$ cat src/rtl/cp0_int_unit.sv
// Coprocessor-0 interrupt unit: synchronises IRQ lines, latches pending requests,
// and commits IE/IRS/EPC writes through a short pipeline aligned with writeback.
module cp0_int_unit #(
  parameter int   PC_W       = 32,
  parameter int   COMMIT_LAT = 2,
  parameter logic IE_RESET   = 1'b1
) (
  input  logic            clk,
  input  logic            rst_n,
  input  logic [2:0]      irq_in,
  input  logic            inting,
  input  logic [3:0]      cp0_w_en,
  input  logic [3:0]      cp0_w_data,
  input  logic            bubble,
  input  logic [PC_W-1:0] epc_in,
  output logic            int_req,   // "int" is a reserved word in SystemVerilog
  output logic [2:0]      ints,
  output logic [2:0]      irs,
  output logic            ie,
  output logic [PC_W-1:0] epc,
  output logic [2:0]      pending,
  output logic            cp0_w_collision
);

  localparam int LAST = COMMIT_LAT - 1;

  // Blocks every source at or below the highest in-service level.
  function automatic logic [2:0] lower_mask(input logic [2:0] level);
    if (level[2])      return 3'b111;
    else if (level[1]) return 3'b011;
    else if (level[0]) return 3'b001;
    else               return 3'b000;
  endfunction

  function automatic logic [2:0] encode_winner(input logic [2:0] elig);
    if (elig[2])      return 3'd3;
    else if (elig[1]) return 3'd2;
    else if (elig[0]) return 3'd1;
    else              return 3'd0;
  endfunction

  logic [2:0] irq_p0, irq_p1, irq_p2;
  logic [2:0] irq_rise;

  // Stage: two-flop synchroniser followed by the edge register
  always_ff @(posedge clk) begin
    if (!rst_n) begin
      irq_p0 <= '0;
      irq_p1 <= '0;
      irq_p2 <= '0;
    end else begin
      irq_p0 <= irq_in;
      irq_p1 <= irq_p0;
      irq_p2 <= irq_p1;
    end
  end

  assign irq_rise = irq_p1 & ~irq_p2;

  logic                            accept;
  logic [COMMIT_LAT-1:0]           vld_p;
  logic [COMMIT_LAT-1:0][3:0]      en_p;
  logic [COMMIT_LAT-1:0][3:0]      data_p;
  logic [COMMIT_LAT-1:0][PC_W-1:0] epc_p;

  assign accept = inting && (|cp0_w_en) && !bubble;

  // Stage: commit pipeline, entry commits when it reaches the last slot
  always_ff @(posedge clk) begin
    if (!rst_n) begin
      vld_p <= '0;
    end else begin
      vld_p[0] <= accept;
      for (int i = 1; i < COMMIT_LAT; i++) vld_p[i] <= vld_p[i-1];
    end
  end

  always_ff @(posedge clk) begin
    en_p[0]   <= cp0_w_en;
    data_p[0] <= cp0_w_data;
    epc_p[0]  <= epc_in;
    for (int i = 1; i < COMMIT_LAT; i++) begin
      en_p[i]   <= en_p[i-1];
      data_p[i] <= data_p[i-1];
      epc_p[i]  <= epc_p[i-1];
    end
  end

  logic       cm_vld;
  logic [3:0] cm_en;
  logic [2:0] cm_mask;
  logic [2:0] set_mask;
  logic [2:0] irs_next;

  assign cm_vld   = vld_p[LAST];
  assign cm_en    = en_p[LAST];
  assign cm_mask  = data_p[LAST][3:1];
  assign set_mask = (cm_vld && cm_en[3]) ? cm_mask : 3'b000;

  // Clear (keep-mask) first, then set, so a combined entry ends with the set bits present.
  always_comb begin
    irs_next = irs;
    if (cm_vld && cm_en[2]) irs_next = irs_next & cm_mask;
    if (cm_vld && cm_en[3]) irs_next = irs_next | cm_mask;
  end

  // Stage: architectural state
  always_ff @(posedge clk) begin
    if (!rst_n) begin
      pending <= '0;
      irs     <= '0;
      ie      <= IE_RESET;
      epc     <= '0;
    end else begin
      pending <= (pending & ~set_mask) | irq_rise;
      irs     <= irs_next;
      if (cm_vld && cm_en[1]) ie  <= data_p[LAST][0];
      if (cm_vld && cm_en[0]) epc <= epc_p[LAST];
    end
  end

  logic [2:0] eligible;

  assign eligible        = pending & ~lower_mask(irs);
  assign ints            = encode_winner(eligible);
  assign int_req         = ie && (|eligible);
  assign cp0_w_collision = |vld_p;

endmodule
$ cat config.mk
export PLATFORM = ihp-sg13g2
export DESIGN_NAME = cp0_int_unit
export DESIGN_NICKNAME = d
export VERILOG_FILES = /design/src/rtl/cp0_int_unit.sv
export SDC_FILE = /design/constraint.sdc
export NUM_CORES = 1
export LEC_CHECK = 0
export BUFFER_PORTS_ARGS = -buffer_cell sg13g2_buf_2
export CORE_MARGIN = 22
export CORE_UTILIZATION = 53
export CTS_CLUSTER_SIZE = 7
export DETAILED_ROUTE_END_ITERATION = 8
export PLACE_DENSITY = 0.81
export SKIP_LAST_GASP = 1
export SLEW_MARGIN = 25
export SYNTH_ARGS = -nofsm -noshare
export SYNTH_HDL_FRONTEND = slang
export SYNTH_SLANG_ARGS = --single-unit
$ cat constraint.sdc
create_clock -name clk -period 1 [get_ports clk]
set_input_delay 0.1 -clock clk [delete_from_list [all_inputs] [get_ports clk]]
set_output_delay 0.1 -clock clk [all_outputs]
set_load 0.1 [all_outputs]
==> Yosys cells after proc, flatten, opt, wreduce, memory -nomap -nowiden <==
Index checks and enable logic that the tools add are counted.
{ "classes": {"bitwise_logic": 9, "n_mux": 9, "n_reduce_logical": 11} }
{ "ops": {"columns": ["op", "count"], "rows": [
  ["3-bit AND", 4],
  ["3-bit two-way mux", 4],
  ["3-bit inverter", 3],
  ["1-bit logical AND", 7],
  ["2-bit two-way mux", 3],
  ["3-bit bitwise OR", 2],
  ["4-bit OR reduction", 1],
  ["3-bit OR reduction", 1],
  ["1-bit two-way mux", 2],
  ["2-bit OR reduction", 1],
  ["1-bit zero test", 1]
]} }
{ "totals": {"word_cells": 43, "inputBits": 47, "output_inout_bits": 44, "ff_bits": 130} }

==> Longest topological paths before layout <==
Gate-level depths: netlist (run 1).
{ "depth": {"ltp_word": 8, "depth_mapped": 4} }

==> Least setup slack after synthesis (run 1) <==
Ideal clock, no wire load.
{ "synth_path": {"path_kind": "register to output", "startpoint": "reg pending[0]", "endpoint": "out int_req", "slack_ns": -1.089, "n_path_buf": 0, "t_arrival_ns": 1.989, "stages_incl_launch_ff": 4, "cell_sequence": "dfrbpq_1 nor2b_1 nor3_1 nor4_1"} }
{ "synth_via": {"elab_chain_cells": 3} }
{ "synth_rtl": {"columns": ["item", "line", "source"], "rows": [
  ["start: declaration", "21", "output logic [2:0] pending,"],
  ["start signal: assignment", "115", "pending <= (pending & ~set_mask) | irq_rise;"],
  ["3-bit AND", "124", "assign eligible = pending & ~lower_mask(irs);"],
  ["3-bit OR reduction", "126", "assign int_req = ie && (|eligible);"],
  ["1-bit logical AND", "126", null],
  ["end: declaration", "16", "output logic int_req, // \"int\" is a reserved word in SystemVerilog"]
]} }
Every way passes these cells.

==> Final worst setup path (run 1) <==
Same ends and word-level chain as after synthesis.

==> metrics.yaml, run 1 <==
route.metal4.wl_um: 130
synthSimpleGateAreaFrac_pct: 7.559
syn_to_final_growth_pct: 46.07
totalWireLength_mm: 13.17
rsz0062_at_grt: "true"
metal3_length_mm: 4.383
die_h_um: 165.7
drt_first_iter_violations: 115
diodes: 0
hpwl_mm: 8.792
drive_gt1_share_pct: 27.35
cp-start-kind: "register"
slowest_delay_ns: 0.19
power_density_nw_per_um2: 1006
fmaxAchievable_mhz: 888.7
drc_errors: 0
synth_mux_area_share_pct: 7.397
io_buffers: 89
synth-xor-area-share_pct: 0
antenna_left: 0
relSlewSlack_pct: 91.03
min_from: "epc_in[25]"
finalMaxSlewViolations: 0
clock-root-buffer: "buf_4"
setup.worst_path.start: "pending[0]"
cts_htree_levels: 5
critPathMaxFanout: 2
violations: "fanout limit, setup timing"
tightest_slew_ns: 0.2249
timing.hold.ws_ns: 0.1410
gr-total-overflow: 0
num_io_pins: 91
critPathCaptureType: "output port"
fin_skew_ns: 0.006351
cp.required_ns: 0.90
core_area_um2: 14690
synth_comb_area_leader: "simple AND/OR/NAND/NOR gates"
synth_area_leaders: "dfrbpq_1 (81%), mux2_1 (7.4%), and2_1 (4.9%)"
fin_nets: 630
synth_cells: 258
ys_types: 20
grt_max_degree: 17
r2r-start: "vld_p[1]"
total_leakage_power_nw: 297.5
highest_layer: "Metal4"
grt_pass1_vias: 2773
nWellTaps: 0
row_count: 32
hold_viol_final: 0
setup_ws_ns: -0.1252
maxCapViolCount: 0
place_ws_ns: 0.06540
finalSetupViolCount: 4
max-vdd-ir-drop_mv: 8.805
grtUsageTotal_pct: 6.664
clk_latency_ns: 0.42
ys_warn_count: 1
period_share_pct: 112.5
cp.buffers_inverters: 1
synth_compound_area_share_pct: 1.708
drv_fanout: 1
numCtsBuffers: 49
cts_buffer_depth: 3
syn_area_per_cell_um2: 30.42
ys_ff_latch: 130
first_pass_iters: 4
die-area_um2: 27450
synth_top_area_share_pct: 81.14
gp_congestion: 0.5205
synth_sequential_area_ratio_pct: 81.14
cts.sinks: 130
dr_total_vias: 2563
netlist_area_um2: 7849
drt-metal2-wl_mm: 8.658
grt_pass1_wl_mm: 20.28
status: "finished with violations"
final_common_cell: "tiehi"
antenna_found_initial: 0
post_drt_wl_per_cell_um: 22.52
critPathKind: "register to output port"
path_delay_family: "simple AND/OR/NAND/NOR gates"
via_per_inst: 4.381
netlist.top_cell.by_area: "dfrbpq_1"
fin_crit_ns: 1.125
cts_tree: "done"
critPathSlowestCell: "dfrbpq_2"
layout_common_cells: "tiehi (130), dfrbpq_1 (122), buf_2 (82)"
die_w_um: 165.7
min_path_type: "primary input to register"
crit_chain: "nor2b_2 -> nor3_2 -> nor4_2 -> buf_8"
clk_pin_slew_ns: 0.04
cp.arrival_ns: 1.03
start_util_pct: 53.43
==> cells by family after synthesis <==
logic type             Yosys count
DFF                            130
and+or+nand+nor                 66
muxes                           32
buffers and inverters           16
AOI/OAI and AO/OA               12
other                            2
==> final timing paths <==
check         endpoint  slack, ns  depth (start not counted)
min          epc_p[25]       0.14                          2
max reg2reg    epc[29]       0.09                          4
min reg2reg  epc_p[39]       0.19                          0
max            int_req      -0.13                          4
==> report_power, final <==
part / total (W) / switching, W / internal [W]
combinational: 0.000567 / 0.000311 / 0.000256
clock: 0.00379 / 0.00140 / 0.00240
sequential: 0.00717 / 0.0000428 / 0.00713
total: 0.0115 / 0.00175 / 0.00978
==> stage by stage <==
step,util [%],TNS [ns],std cells,area [um^2],power [W]
6_report,78.05,-0.3075,585,11470,0.01153
3_5_place_dp,65.64,0,481,9642,0.007628
4_1_cts,77.41,-0.4172,584,11370,0.01156
3_3_place_gp,65.64,0,481,9642,0.007612
5_1_grt,78.05,-0.6009,585,11470,0.01189
2_1_floorplan,-,-0.3708,387,8825,0.007501
==> layer usage <==
metal	vias up	track usage (%)
Metal1	1488	-
Metal2	1053	20.31
Metal3	22	7.917
Metal4	0	0
Metal5	-	0
==> cell usage after synthesis (all sizes together) <==
master	count
or2	1
nor3	2
a22oi	6
nand2	3
nor2	4
tiehi	1
and2	42
tielo	1
nor2b	7
mux2	32
a21oi	2
inv	5
a21o	4
dfrbpq	130
buf	11
nand3	5
nor4	2
==> area by class of cell <==
type / count / area [um^2]
clock inverter: 2 / 10.89
sequential: 130 / 6383
clock buffer: 51 / 870.9
inverter: 5 / 32.66
timing repair buffer: 156 / 1874
tie: 131 / 950.7
fill: 559 / 3224
multi-input combinational: 110 / 1343
==> sequential cells by signal, summed over array words and instances (netlist names) <==
register,flops
epc_p,64
epc,32
data_p,5
cm_en,4
en_p,4
cm_mask,3
irq_p0,3
irq_p1,3
irq_p2,3
irs,3
pending,3
vld_p,2
ie,1
==> timing repair <==
action / in CTS / in global routing
setup buffers: 4 / 1
endpoints found under the hold margin: 47 / 0
gates resized for setup: 10 / 14
endpoints found under the setup margin: 5 / 13
hold buffers: 46 / 0
pin swaps: 1 / 3
(Power assumes the default switching activity.)
==> run 2: changes to the inputs <==
CORE_ASPECT_RATIO = 0.5   (was not set)
PLACE_DENSITY = 0.88   (was 0.81)
==> run 2 against run 1 <==
The run still ends with fanout limit, setup timing unresolved. Register-to-register slack hardly changed. Core utilization is 6.2 points higher. Non-clock buffer count stayed put. Clock-buffer cell count stayed put. Global-route usage is 1.3 points higher. Via count is 13% higher. Die area is 2.4% higher. Flip-flop and latch count stayed put. First-iteration DRC count is 91% higher. Worst hold slack better by 0.048 ns.
==> metrics.yaml, run 2 (same netlist as run 1, synthesis figures left out) <==
max-vdd-ir-drop_mv: 9.137  # +3.8%
first_pass_iters: 5  # +1
cts.sinks: 130  # unchanged
cp.arrival_ns: 0.98  # -0.05 ns
cp-start-kind: "register"
p_seq_share_pct: 49.7  # -12 points
switchingPower_w: 0.002335  # +33%
critPathKind: "register to output port"
setup_ws_ns: -0.08219  # +0.04299 ns
nWellTaps: 0  # unchanged
rr_endpoint: "epc[5]"
p_int_w: 0.01215  # +24%
hold_depth: 0  # -2
path_delay_family: "simple AND/OR/NAND/NOR gates"
start_util_pct: 54.93  # +1.5 points
finalMaxSlewViolations: 0  # unchanged
diodes: 0  # unchanged
largest_reg_flops: 64  # unchanged
status: "finished with violations"
drc_errors: 0  # unchanged
detailed_place.area_um2: 9644  # about the same
pwr-share-comb_pct: 3.9  # -1.0 points
violations: "fanout limit, setup timing"
drv_fanout: 1  # unchanged
die_h_um: 130.1  # -22%
grt_pass1_wl_mm: 24.57  # +21%
syn_to_final_growth_pct: 53.40
min_from: "epc_p[3]"
fin_crit_ns: 1.082  # -0.04299 ns
clk_latency_ns: 0.37  # -0.05 ns
post_drt_wl_per_cell_um: 28.21  # +25%
num-fill-cells: 397  # -29%
total_leakage_power_nw: 272.5  # -8.4%
tightest_slew_ns: 0.2312  # +0.006253 ns
core_area_um2: 14290  # -2.7%
min_path_type: "register to register"
num_io_pins: 91  # unchanged
numCtsBuffers: 49  # unchanged
maxCapViolCount: 0  # unchanged
cts_tree: "done"
drive_gt1_share_pct: 27.18  # -0.17 points
grtUsageTotal_pct: 8.009  # +1.3 points
totalWireLength_mm: 16.50  # +25%
switching_share_pct: 16.12  # +0.94 points
io_buffers: 89  # unchanged
grt_pass1_vias: 3069  # +11%
grt_max_degree: 17  # unchanged
finalSetupViolCount: 2  # -2
top_regs: "epc_p (64), epc (32), data_p (5)"
gr-total-overflow: 0  # unchanged
power_density_nw_per_um2: 1203  # +20%
dr_total_vias: 2887  # +13%
critPathSlowestCell: "dfrbpq_2"
crit_chain: "nor2_1 -> nor4_2 -> buf_8"
clk_pin_slew_ns: 0.02  # -0.02 ns
cts_buffer_depth: 3  # unchanged
cp.required_ns: 0.90  # about the same
fin_nets: 630  # unchanged
fmaxAchievable_mhz: 924.1  # +4.0%
reg2reg_depth: 5  # +1
layout_common_cells: "tiehi (130), dfrbpq_1 (123), buf_2 (86)"
antenna_left: 0  # unchanged
gp_congestion: 0.5107  # -1.9%
clock-root-buffer: "buf_8"
place_ws_ns: 0.04854  # -0.01687 ns
rsz0062_at_grt: "true"
via_per_inst: 4.935  # +13%
row_count: 22  # -31%
setup_tns_ns: -0.1088  # +0.1987 ns
final_common_cell: "tiehi"
hpwl_mm: 8.773  # -0.21%
stdcell_area_um2: 12040  # +5.0%
die-area_um2: 28100  # +2.4%
die_w_um: 216.1  # +30%
drt_first_iter_violations: 220  # +91%
r2r-start: "vld_p[1]"
slowest_delay_ns: 0.23  # +0.04 ns
cp.buffers_inverters: 1  # unchanged
largest_register: "epc_p"
hold_viol_final: 0  # unchanged
relSlewSlack_pct: 90.78  # -0.25 points
antenna_found_initial: 0  # unchanged
critPathCaptureType: "output port"
cts_htree_levels: 5  # unchanged
fin_skew_ns: 0.006124  # -0.0002273 ns
r2r_slack_ns: 0.08  # about the same
min_to: "epc_p[35]"
critPathMaxFanout: 6  # +4
clkPwrFrac_pct: 46.4  # +14 points
period_share_pct: 108.2  # -4.3 points
-- run 2: layer usage --
layer	track usage (%)	vias up	wire length, um
Metal1	-	1488	-
Metal2	24.22	1328	10650
Metal3	9.334	69	5275
Metal4	0.3920	2	572
Metal5	0	-	1
-- run 2: metrics by stage --
| stage | utilization [%] | cells | hold slack, ns | power (W) |
|---|---|---|---|---|
| floorplan | - | 387 | 0.1322 | 0.007501 |
| global placement | 67.48 | 480 | 0.1837 | 0.007612 |
| detailed placement | 67.48 | 480 | 0.1842 | 0.007628 |
| CTS | 84.15 | 585 | 0.1796 | 0.01442 |
| global route | 84.26 | 585 | 0.1765 | 0.01481 |
| finish | 84.26 | 585 | 0.1890 | 0.01448 |
-- run 2: how the worst max path moves through the flow --
stage,from,to,slack (ns),cells past startpoint
finish,pending[2],int_req,-0.08,3
detailed placement,vld_p[1],epc[25],0.05,4
global route,irs[1],int_req,-0.14,4
global placement,vld_p[1],epc[8],0.11,4
CTS,pending[0],int_req,-0.09,4
floorplan,pending[0],int_req,-0.35,3
-- run 2: repair_timing --
item / 4_1_cts / 5_1_grt
gates resized for setup: 7 / 4
pin swaps: 2 / 0
hold buffers: 46 / 0
endpoints found under the setup margin: 19 / 15
endpoints found under the hold margin: 49 / 0
cloned: 0 / 0
setup buffers: 6 / 0
-- run 2: area by class of cell --
type | instances | area (um^2) | share of cell area, %
clock inverters | 2 | 10.89 | 0.09042
repair buffers | 156 | 1807 | 15.01
inverters | 5 | 29.03 | 0.2411
multi-input cells | 110 | 1343 | 11.15
flip-flops and latches | 130 | 6381 | 53.00
tie cells | 131 | 950.7 | 7.896
clock buffers | 51 | 1519 | 12.61
-- run 2: worst register-to-register path, delay by kind of cell (launching register included) --
family,cells,stage delay (ns)
buffers and inverters,2,0.23
and+or+nand+nor,2,0.19
muxes,1,0.16
DFF,1,0.22
-- run 2: power by group through the flow --
stage                     clock network [W]  registers [W]  logic (W)
after global placement                    0        0.00723   0.000385
after global routing                0.00700        0.00721   0.000601
final                               0.00672        0.00720   0.000569
after floorplan                           0        0.00731   0.000196
after detailed placement                  0        0.00723   0.000393
after CTS                           0.00670        0.00719   0.000537
==> run 3: changes to the inputs <==
PLACE_DENSITY = 0.9   (was 0.88)
==> run 3 against run 2 <==
Core utilization increased by 0.41 points. The run still ends with fanout limit, setup timing unresolved. Largest cell class unchanged. Routed wire length grew 12%. Flip-flop and latch count is the same.
==> metrics.yaml, run 3 (same netlist as run 1, synthesis figures left out) <==
diodes: 0  # unchanged
post_drt_wl_per_cell_um: 31.31  # +11%
antenna_found_initial: 0  # unchanged
fmaxAchievable_mhz: 905.8  # -2.0%
critPathCaptureType: "output port"
num-fill-cells: 401  # +1.0%
num_io_pins: 91  # unchanged
min_to: "epc[21]"
cp-start-kind: "register"
drive_gt1_share_pct: 26.83  # -0.35 points
setup_ws_ns: -0.1040  # -0.02186 ns
cts_buffer_depth: 3  # unchanged
final_common_cell: "tiehi"
cts_tree: "done"
detailed_place.area_um2: 9678  # +0.36%
top_regs: "epc_p (64), epc (32), data_p (5)"
die_w_um: 216.1  # unchanged
layout_common_cells: "tiehi (130), dfrbpq_1 (124), buf_2 (87)"
critPathKind: "register to output port"
relSlewSlack_pct: 90.58  # -0.20 points
grt_max_degree: 17  # unchanged
p_int_w: 0.01216  # +0.13%
grtUsageTotal_pct: 7.825  # -0.18 points
die-area_um2: 28100  # unchanged
stdcell_count: 589  # +0.68%
row_count: 22  # unchanged
total_leakage_power_nw: 268.5  # -1.5%
clock-root-buffer: "buf_8"
drc_errors: 0  # unchanged
die_h_um: 130.1  # unchanged
first_pass_iters: 4  # -1
largest_reg_flops: 64  # unchanged
clkPwrFrac_pct: 46.8  # +0.4 points
io_buffers: 89  # unchanged
route.metal4.wl_um: 663  # +16%
core_area_um2: 14290  # unchanged
cp.required_ns: 0.90  # about the same
antenna_left: 0  # unchanged
gp_congestion: 0.5208  # +2.0%
finalSetupViolCount: 4  # +2
r2r-start: "vld_p[1]"
grt_pass1_wl_mm: 24.16  # -1.7%
finalMaxSlewViolations: 0  # unchanged
cts.sinks: 130  # unchanged
maxCapViolCount: 0  # unchanged
hold_viol_final: 0  # unchanged
hold_depth: 3  # +3
cp.arrival_ns: 1.00  # +0.02 ns
stdcell_area_um2: 12100  # +0.48%
fin_skew_ns: 0.008643  # +0.002519 ns
grt_pass1_vias: 3110  # +1.3%
setup_tns_ns: -0.1682  # -0.05940 ns
totalWireLength_mm: 18.44  # +12%
drv_fanout: 1  # unchanged
start_util_pct: 54.93  # unchanged
fin_crit_ns: 1.104  # +0.02186 ns
fin_nets: 633  # +0.48%
rsz0062_at_grt: "true"
status: "finished with violations"
clk_latency_ns: 0.37  # about the same
max-vdd-ir-drop_mv: 9.664  # +5.8%
via_per_inst: 5.163  # +4.6%
metal3_length_mm: 6.218  # +18%
critPathMaxFanout: 2  # -4
highest_layer: "Metal5"
dp_cells: 482  # +0.42%
dr_total_vias: 3041  # +5.3%
largest_register: "epc_p"
numCtsBuffers: 49  # unchanged
r2r_slack_ns: 0.04  # -0.04 ns
power_density_nw_per_um2: 1209  # +0.49%
min_path_type: "primary input to register"
hpwl_mm: 8.848  # +0.86%
switchingPower_w: 0.002459  # +5.3%
violations: "fanout limit, setup timing"
drt_first_iter_violations: 198  # -10%
gr-total-overflow: 0  # unchanged
clk_pin_slew_ns: 0.03  # about the same
drt-metal2-wl_mm: 11.55  # +8.5%
pwr-share-comb_pct: 4.0  # about the same
rr_endpoint: "epc[24]"
reg2reg_depth: 5  # unchanged
period_share_pct: 110.4  # +2.2 points
p_seq_share_pct: 49.2  # -0.5 points
nWellTaps: 0  # unchanged
timing.hold.ws_ns: 0.06890  # -0.1201 ns
min_from: "rst_n"
switching_share_pct: 16.82  # +0.70 points
cts_htree_levels: 5  # unchanged
syn_to_final_growth_pct: 54.14
tightest_slew_ns: 0.2361  # +0.004944 ns
## run 3: what timing repair did
item	CTS	global route
hold buffers	46	0
hold endpoints to repair	48	0
gates resized for setup	8	2
setup buffers	3	5
pin swaps	1	2
setup endpoints to repair	5	15
## run 3: stage by stage
step	worst slack (ns)	utilization [%]	total power, W
2_1_floorplan	-0.3510	-	0.007501
3_3_place_gp	0.1714	67.72	0.007613
3_5_place_dp	0.1264	67.72	0.007629
4_1_cts	-0.1094	84.24	0.01445
5_1_grt	-0.1844	84.66	0.01493
6_report	-0.1040	84.66	0.01462
## run 3: per-layer routing
layer	up-vias	global-route usage, %
Metal5	-	0
Metal4	2	0.2195
Metal3	93	9.874
Metal2	1460	22.84
Metal1	1486	-
## run 3: critical path: stages (launching register included)
cell and delay (ns):
dfrbpq_2 0.20, inv_1 0.09, nor4_2 0.18, buf_8 0.16
## run 3: cell type report
| cell class | count | area, um^2 | area share [%] |
|---|---|---|---|
| sequential | 130 | 6379 | 52.73 |
| timing repair buffer | 159 | 1860 | 15.37 |
| clock buffer | 52 | 1526 | 12.61 |
| multi-input combinational | 110 | 1343 | 11.10 |
| tie | 131 | 950.7 | 7.858 |
| inverter | 5 | 29.03 | 0.2400 |
| clock inverter | 2 | 10.89 | 0.08998 |
## run 3: how the worst max path moves through the flow
stage	start	endpoint	slack [ns]
finish	ie	int_req	-0.10
global route	pending[0]	int_req	-0.18
CTS	pending[0]	int_req	-0.11
detailed placement	vld_p[1]	epc[22]	0.13
global placement	vld_p[1]	epc[24]	0.17
floorplan	pending[0]	int_req	-0.35
## run 3: power groups by stage
stage,sequential [W],combinational [W],clock [W]
4_1_cts,0.00719,0.000538,0.00672
6_report,0.00720,0.000586,0.00684
3_3_place_gp,0.00723,0.000387,0
5_1_grt,0.00721,0.000621,0.00710
3_5_place_dp,0.00723,0.000395,0
2_1_floorplan,0.00731,0.000196,0
